[src/rtl/relm_mul_pipe.sv]
// Three-stage pipelined WD x WD -> 2*WD multiplier for the divide datapath.
// Define RELM_MUL_SIGNED_EN to honour sgn_in (two's-complement products).
module relm_mul_pipe #(
  parameter int WD = 32
) (
  input  logic            clk,
  input  logic            rst,
  input  logic            valid_in,
  input  logic [WD-1:0]   a_in,
  input  logic [WD-1:0]   x_in,
  input  logic            sgn_in,
  input  logic            stall_in,
  output logic            valid_out,
  output logic [2*WD-1:0] ax_out
);

  localparam int HW = WD / 2;
  localparam int PW = 2 * WD;

  logic          v1;
  logic [WD-1:0] a1;
  logic [WD-1:0] x1;

  logic          v2;
  logic [WD-1:0] ll;
  logic [WD-1:0] lh;
  logic [WD-1:0] hl;
  logic [WD-1:0] hh;
  logic [WD-1:0] corr;

  logic [HW-1:0] ah;
  logic [HW-1:0] al;
  logic [HW-1:0] xh;
  logic [HW-1:0] xl;
  logic [PW-1:0] sum;

  function automatic logic [WD-1:0] half_mul(input logic [HW-1:0] p, input logic [HW-1:0] q);
    return {{HW{1'b0}}, p} * {{HW{1'b0}}, q};
  endfunction

  assign {ah, al} = a1;
  assign {xh, xl} = x1;

  always_ff @(posedge clk or posedge rst) begin
    if (rst) begin
      v1 <= 1'b0;
      a1 <= '0;
      x1 <= '0;
    end else if (!stall_in) begin
      v1 <= valid_in;
      a1 <= a_in;
      x1 <= x_in;
    end
  end

`ifdef RELM_MUL_SIGNED_EN
  logic          s1;
  logic [WD-1:0] corr_d;

  // Signed product = unsigned product minus (sign-weighted other operand) << WD.
  always_comb begin
    corr_d = '0;
    if (s1 && a1[WD-1]) corr_d = corr_d + x1;
    if (s1 && x1[WD-1]) corr_d = corr_d + a1;
  end

  always_ff @(posedge clk or posedge rst) begin
    if (rst) begin
      s1   <= 1'b0;
      corr <= '0;
    end else if (!stall_in) begin
      s1   <= sgn_in;
      corr <= corr_d;
    end
  end
`else
  logic unused_sgn;

  assign unused_sgn = sgn_in;
  assign corr       = '0;
`endif

  always_ff @(posedge clk or posedge rst) begin
    if (rst) begin
      v2 <= 1'b0;
      ll <= '0;
      lh <= '0;
      hl <= '0;
      hh <= '0;
    end else if (!stall_in) begin
      v2 <= v1;
      ll <= half_mul(al, xl);
      lh <= half_mul(al, xh);
      hl <= half_mul(ah, xl);
      hh <= half_mul(ah, xh);
    end
  end

  // Modulo 2^(2*WD) arithmetic gives the same low bits as a 2*WD+1 wide sum.
  always_comb begin
    sum = (PW'(hh) << WD) + ((PW'(lh) + PW'(hl)) << HW) + PW'(ll) - (PW'(corr) << WD);
  end

  always_ff @(posedge clk or posedge rst) begin
    if (rst) begin
      valid_out <= 1'b0;
      ax_out    <= '0;
    end else if (!stall_in) begin
      valid_out <= v2;
      ax_out    <= sum;
    end
  end

endmodule

[config.mk]
export PLATFORM = asap7
export DESIGN_NAME = relm_mul_pipe
export DESIGN_NICKNAME = d
export VERILOG_FILES = /design/src/rtl/relm_mul_pipe.sv
export SDC_FILE = /design/constraint.sdc
export NUM_CORES = 2
export LEC_CHECK = 0
export BUFFER_PORTS_ARGS = -buffer_cell BUFx2_ASAP7_75t_R
export CORE_MARGIN = 1.2
export CORE_UTILIZATION = 40
export CORNER = BC
export CTS_CLUSTER_DIAMETER = 40
export CTS_CLUSTER_SIZE = 20
export DETAILED_ROUTE_END_ITERATION = 6
export HOLD_SLACK_MARGIN = 10.0
export SYNTH_ARGS = -nofsm -noshare
export SYNTH_HDL_FRONTEND = slang
export SYNTH_SLANG_ARGS = --single-unit
[constraint.sdc]
# times in ps, capacitances in fF
create_clock -name clk -period 887 [get_ports clk]
set_input_delay 44.35 -clock clk [delete_from_list [all_inputs] [get_ports clk]]
set_output_delay 44.35 -clock clk [all_outputs]
set_load 1 [all_outputs]
After elaboration in Yosys (flattened, before gate mapping)
Index checks and enable logic that the tools add are counted.
{"block": "op_classes", "add_sub_neg": 3, "n_mul": 4}
{"operator": "$mul 16x16->32", "n": 4}
{"operator": "$add 64x32->64", "n": 1}
{"operator": "$add 64x49->64", "n": 1}
{"operator": "$add 32x32->33", "n": 1}
{"block": "word_totals", "reg_bits": 259, "output_inout_bits": 65, "wordCells": 17}

Depth between registers and ports, before layout
{"block": "depth", "ltp_word": 3, "mapped_depth": 32, "depth_no_buf": 30}

Worst setup path after synthesis
OpenSTA, ideal clock, no wires.
{"block": "synth_timing", "path_type": "reg-to-reg", "startpoint": "register a1[0]", "endpoint": "register lh[30]", "t_arrival_ps": 773.5, "stages_incl_launch_ff": 31, "period_less_slack_ps": 788.1, "path_buffers": 3, "t_required_ps": 872.3, "slack_ps": 98.9, "path_cell_list": "DFFASRHQNx1 > BUFx2 > BUFx2 > BUFx2 > NOR2x1 > FAx1 > INVx1 > FAx1 > OR3x1 > INVx1 > FAx1 > XOR2x2 > FAx1 > MAJx2 > MAJx2 > INVx1 > FAx1 > MAJx2 > OA221x2 > OA222x2 > OR5x1 > NAND2x1 > AO21x1 > AO21x1 > AO221x1 > AO22x1 > OA21x2 > NAND2x1 > OA211x2 > XNOR2x2 > OA21x2"}
{"block": "synth_between", "elab_chain_cells": 1}
{"item": "from (decl)", "line_no": "21", "source": "logic [WD-1:0] a1;"}
{"item": "from (signal assigned)", "line_no": "51", "source": "a1 <= a_in;"}
{"item": "$mul 16x16->32", "line_no": "38", "source": "return {{HW{1'b0}}, p} * {{HW{1'b0}}, q};"}
{"item": "to (signal assigned)", "line_no": "93", "source": "lh <= half_mul(al, xh);"}
{"item": "to (decl)", "line_no": "26", "source": "logic [WD-1:0] lh;"}
Every way passes these cells.
A chain may end at the register's enable or synchronous reset.

Worst setup path in the final report
{"block": "layout_timing", "startpoint": "register x1[17]", "endpoint": "register lh[30]"}
{"block": "layout_between", "elab_chain_cells": 1}
{"item": "from (decl)", "line_no": "22", "source": "logic [WD-1:0] x1;"}
{"item": "from (signal assigned)", "line_no": "52", "source": "x1 <= x_in;"}
{"item": "$mul 16x16->32", "line_no": "38"}
Every way passes these cells.

==> flow_metrics.env <==
export IMPL_synthesis_yosys_warnings=1
export IMPL_syn2layout_area_growth_pct=5.460
export IMPL_yosys_cell_types_count=47
export IMPL_status="finished, violations left"
export IMPL_report_final_slew_viol_count=39
export IMPL_hold_class="input port to register"
export IMPL_clock_tree_buffer_depth=3
export IMPL_wl_um=15550
export IMPL_worst_path_dominant_cell_family="adder cells"
export IMPL_final_setup_tns_ps=0
export IMPL_cp_common_cell="FAx1_ASAP7_75t_R"
export IMPL_cts_sinks=259
export IMPL_max_cap_violations=0
export IMPL_drt_initial_drc_count=1057
export IMPL_timing_critical_path_from_type="register"
export IMPL_ant_nets=0
export IMPL_pre_cts_ws_ps=91.37
export IMPL_fillers=9300
export IMPL_top_flip_flop_cell_by_instance_count_after_synthesis="DFFASRHQNx1_ASAP7_75t_R"
export IMPL_async_flop_share=1.000
export IMPL_number_of_failing_hold_endpoints_at_the_final_stage=0
export IMPL_top_level_ports=134
export IMPL_holdWs_ps=20.81
export IMPL_placementRows=157
export IMPL_synthCells=6285
export IMPL_dp_hpwl_um=12670
export IMPL_clock_tree_from_tritoncts="done"
export IMPL_crit_buf_inv=4
export IMPL_setup_violations=0
export IMPL_layout_drive_gt1_share=0.3052
export IMPL_htreeDepth=1
export IMPL_grt_first_pass_wirelength_um=25030
export IMPL_chipHeight_um=44.95
export IMPL_clkTransAtPathRegs_ps=17
export IMPL_grtUsageTotal=0.09487
export IMPL_fin_skew_ps=8.068
export IMPL_multiInputGateArea_um2=537.5
export IMPL_cp_data_arrival_time_ps=857
export IMPL_place_congestion=0.5825
export IMPL_number_of_global_route_vias_before_repair=47260
export IMPL_die_width_um=44.95
export IMPL_failed_checks="slew limit"
export IMPL_synth_largest_area_cell="FAx1_ASAP7_75t_R"
export IMPL_worst_path_max_delay_cell="DFFASRHQNx1_ASAP7_75t_R"
export IMPL_core_area_mm2=0.001801
export IMPL_synth_area_leaders="FAx1_ASAP7_75t_R (22%), DFFASRHQNx1_ASAP7_75t_R (14%), NOR2x1_ASAP7_75t_R (13%)"
export IMPL_yosys_cell_count_top_type="INVx1_ASAP7_75t_R"
export IMPL_die_area_mm2=0.002021
export IMPL_ff_latch_area_um2=98.18
export IMPL_worst_slack_ps=88.03
export IMPL_grt_start_max_net_pins=106
export IMPL_fin_nets=7515
export IMPL_setup_repair_after_global_routing_missed_its_margin="false"
export IMPL_timing_worst_slew_pin_value_ps=361.3
export IMPL_drtPass1Iterations=4
export IMPL_synth_seq_area_share=0.1356
export IMPL_cts_made_buffers=16
export IMPL_insertedDiodeCount=0
export IMPL_max_freq_mhz=1252
export IMPL_syn_cell_area_um2=724.2
export IMPL_post_cts_repair_setup_buffers=0
export IMPL_synth_seq_cells=259
export IMPL_critical_path_required_ps=945
export IMPL_post_route_period_util=0.9008
export IMPL_max_stage_delay_ps=69
export IMPL_postSynthAreaPerCell_um2=0.1152
export IMPL_route_detailed_drc=0
export IMPL_starting_density_of_the_core=0.4020
export IMPL_synth_top_cells_by_count="INVx1_ASAP7_75t_R (1389), NOR2x1_ASAP7_75t_R (1043), FAx1_ASAP7_75t_R (766), XNOR2x2_ASAP7_75t_R (390), BUFx2_ASAP7_75t_R (346)"
export IMPL_grt_overflow_total=0
export IMPL_netlist_area_leader_share=0.2159
export IMPL_worstSkewPairLatency_ps=74
export IMPL_clockRootBuffer="BUFx8_ASAP7_75t_R"
export IMPL_wire_per_inst_um=2.199
export IMPL_cp_max_fo=13
export IMPL_endpoint_kind="register"
export IMPL_criticalPathCategory="register to register"
export IMPL_via_count=49280
export IMPL_port_buffer_count=132
export IMPL_post_route_min_period_ps=799.0
export IMPL_vias_per_cell=6.967
export IMPL_worst_slew_margin_rel=-0.1290
-- state kept, by name, summed over array words and instances, names as in the netlist --
name and cells:
v1 1, ll 32, lh 32, x1 32, v2 1, valid_out 1, a1 32, ax_out 64
hl 32, hh 32
-- path summary, 6_finish.rpt --
path	start	endpoint	slack, ps	cells after the start
worst max-delay path	x1[17]	lh[30]	88	28
worst min-delay path	a_in[0]	a1[0]	21	5
worst max register to register	x1[17]	lh[30]	88	28
worst min register to register	ll[0]	ll[0]	39	1
max in group asynchronous	rst	hl[3]	684	8
min in group asynchronous	rst	ax_out[43]	29	5
-- what timing repair did --
item,CTS,global route
gates resized for setup,0,0
endpoints found under the setup margin,0,0
hold buffers,234,0
endpoints found under the hold margin,127,0
-- kinds of logic after synthesis --
family | Yosys count | synth area share
compound gates | 728 | 0.1171
xor+xnor | 612 | 0.1356
fa+ha+maj | 894 | 0.2391
buf+inv | 1756 | 0.1222
flops | 259 | 0.1356
other cells | 1 | 0.00006040
simple gates | 2035 | 0.2504
-- tightest hold or removal path, delay by kind of cell --
kind	cells	cell delay [ps]
buffers and inverters	4	47
AOI/OAI and AO/OA	1	15
-- layout by cell type, fill, tap and decap left out, types with 11 or more instances in the layout --
cell	count
INVx1_ASAP7_75t_R	1387
NOR2x1_ASAP7_75t_R	1043
FAx1_ASAP7_75t_R	766
XNOR2x2_ASAP7_75t_R	390
BUFx2_ASAP7_75t_R	366
NAND2x1_ASAP7_75t_R	282
OA21x2_ASAP7_75t_R	261
DFFASRHQNx1_ASAP7_75t_R	259
TIEHIx1_ASAP7_75t_R	259
OR2x2_ASAP7_75t_R	226
XOR2x2_ASAP7_75t_R	218
AND2x2_ASAP7_75t_R	183
AO21x1_ASAP7_75t_R	167
OR3x1_ASAP7_75t_R	134
MAJx2_ASAP7_75t_R	128
BUFx3_ASAP7_75t_R	87
AND3x1_ASAP7_75t_R	58
OA211x2_ASAP7_75t_R	52
OAI21x1_ASAP7_75t_R	48
AOI21x1_ASAP7_75t_R	48
OR4x1_ASAP7_75t_R	38
BUFx6f_ASAP7_75t_R	32
AND4x1_ASAP7_75t_R	26
AOI211x1_ASAP7_75t_R	21
OA22x2_ASAP7_75t_R	20
AO221x1_ASAP7_75t_R	19
AO211x2_ASAP7_75t_R	16
AO22x1_ASAP7_75t_R	15
BUFx16f_ASAP7_75t_R	15
NOR3x1_ASAP7_75t_R	14
OAI22x1_ASAP7_75t_R	13
NAND3x1_ASAP7_75t_R	11
-- per-layer routing --
layer,global-route usage,vias up,part of all wire,wire length [µm]
M1,-,17610,-,-
M6,0,0,0,0
M5,0.007668,0,0.012,184
M3,0.1856,2579,0.47,7379
M4,0.02392,130,0.11,1719
M2,0.2458,28960,0.40,6268
M7,0,-,0,0
-- layout make-up --
type	instances	area share
multi-input combinational	4269	0.7038
inverter	1389	0.07962
tie	259	0.01483
tap	393	0.01500
clock buffer	18	0.006662
timing repair buffer	486	0.05156
sequential	259	0.1286
-- through the flow --
step | cells | instance area (µm²) | utilization
finish | 7073 | 763.8 | 0.4240
global route | 7073 | 763.8 | 0.4240
CTS | 7072 | 763.4 | 0.4238
detailed placement | 6820 | 741.3 | 0.4115
global placement | 6820 | 741.3 | 0.4115
floorplan | 6543 | 735.5 | -
Power is not shown: default switching activity piles up to over one toggle a cycle in this logic, so the estimate is an artifact.
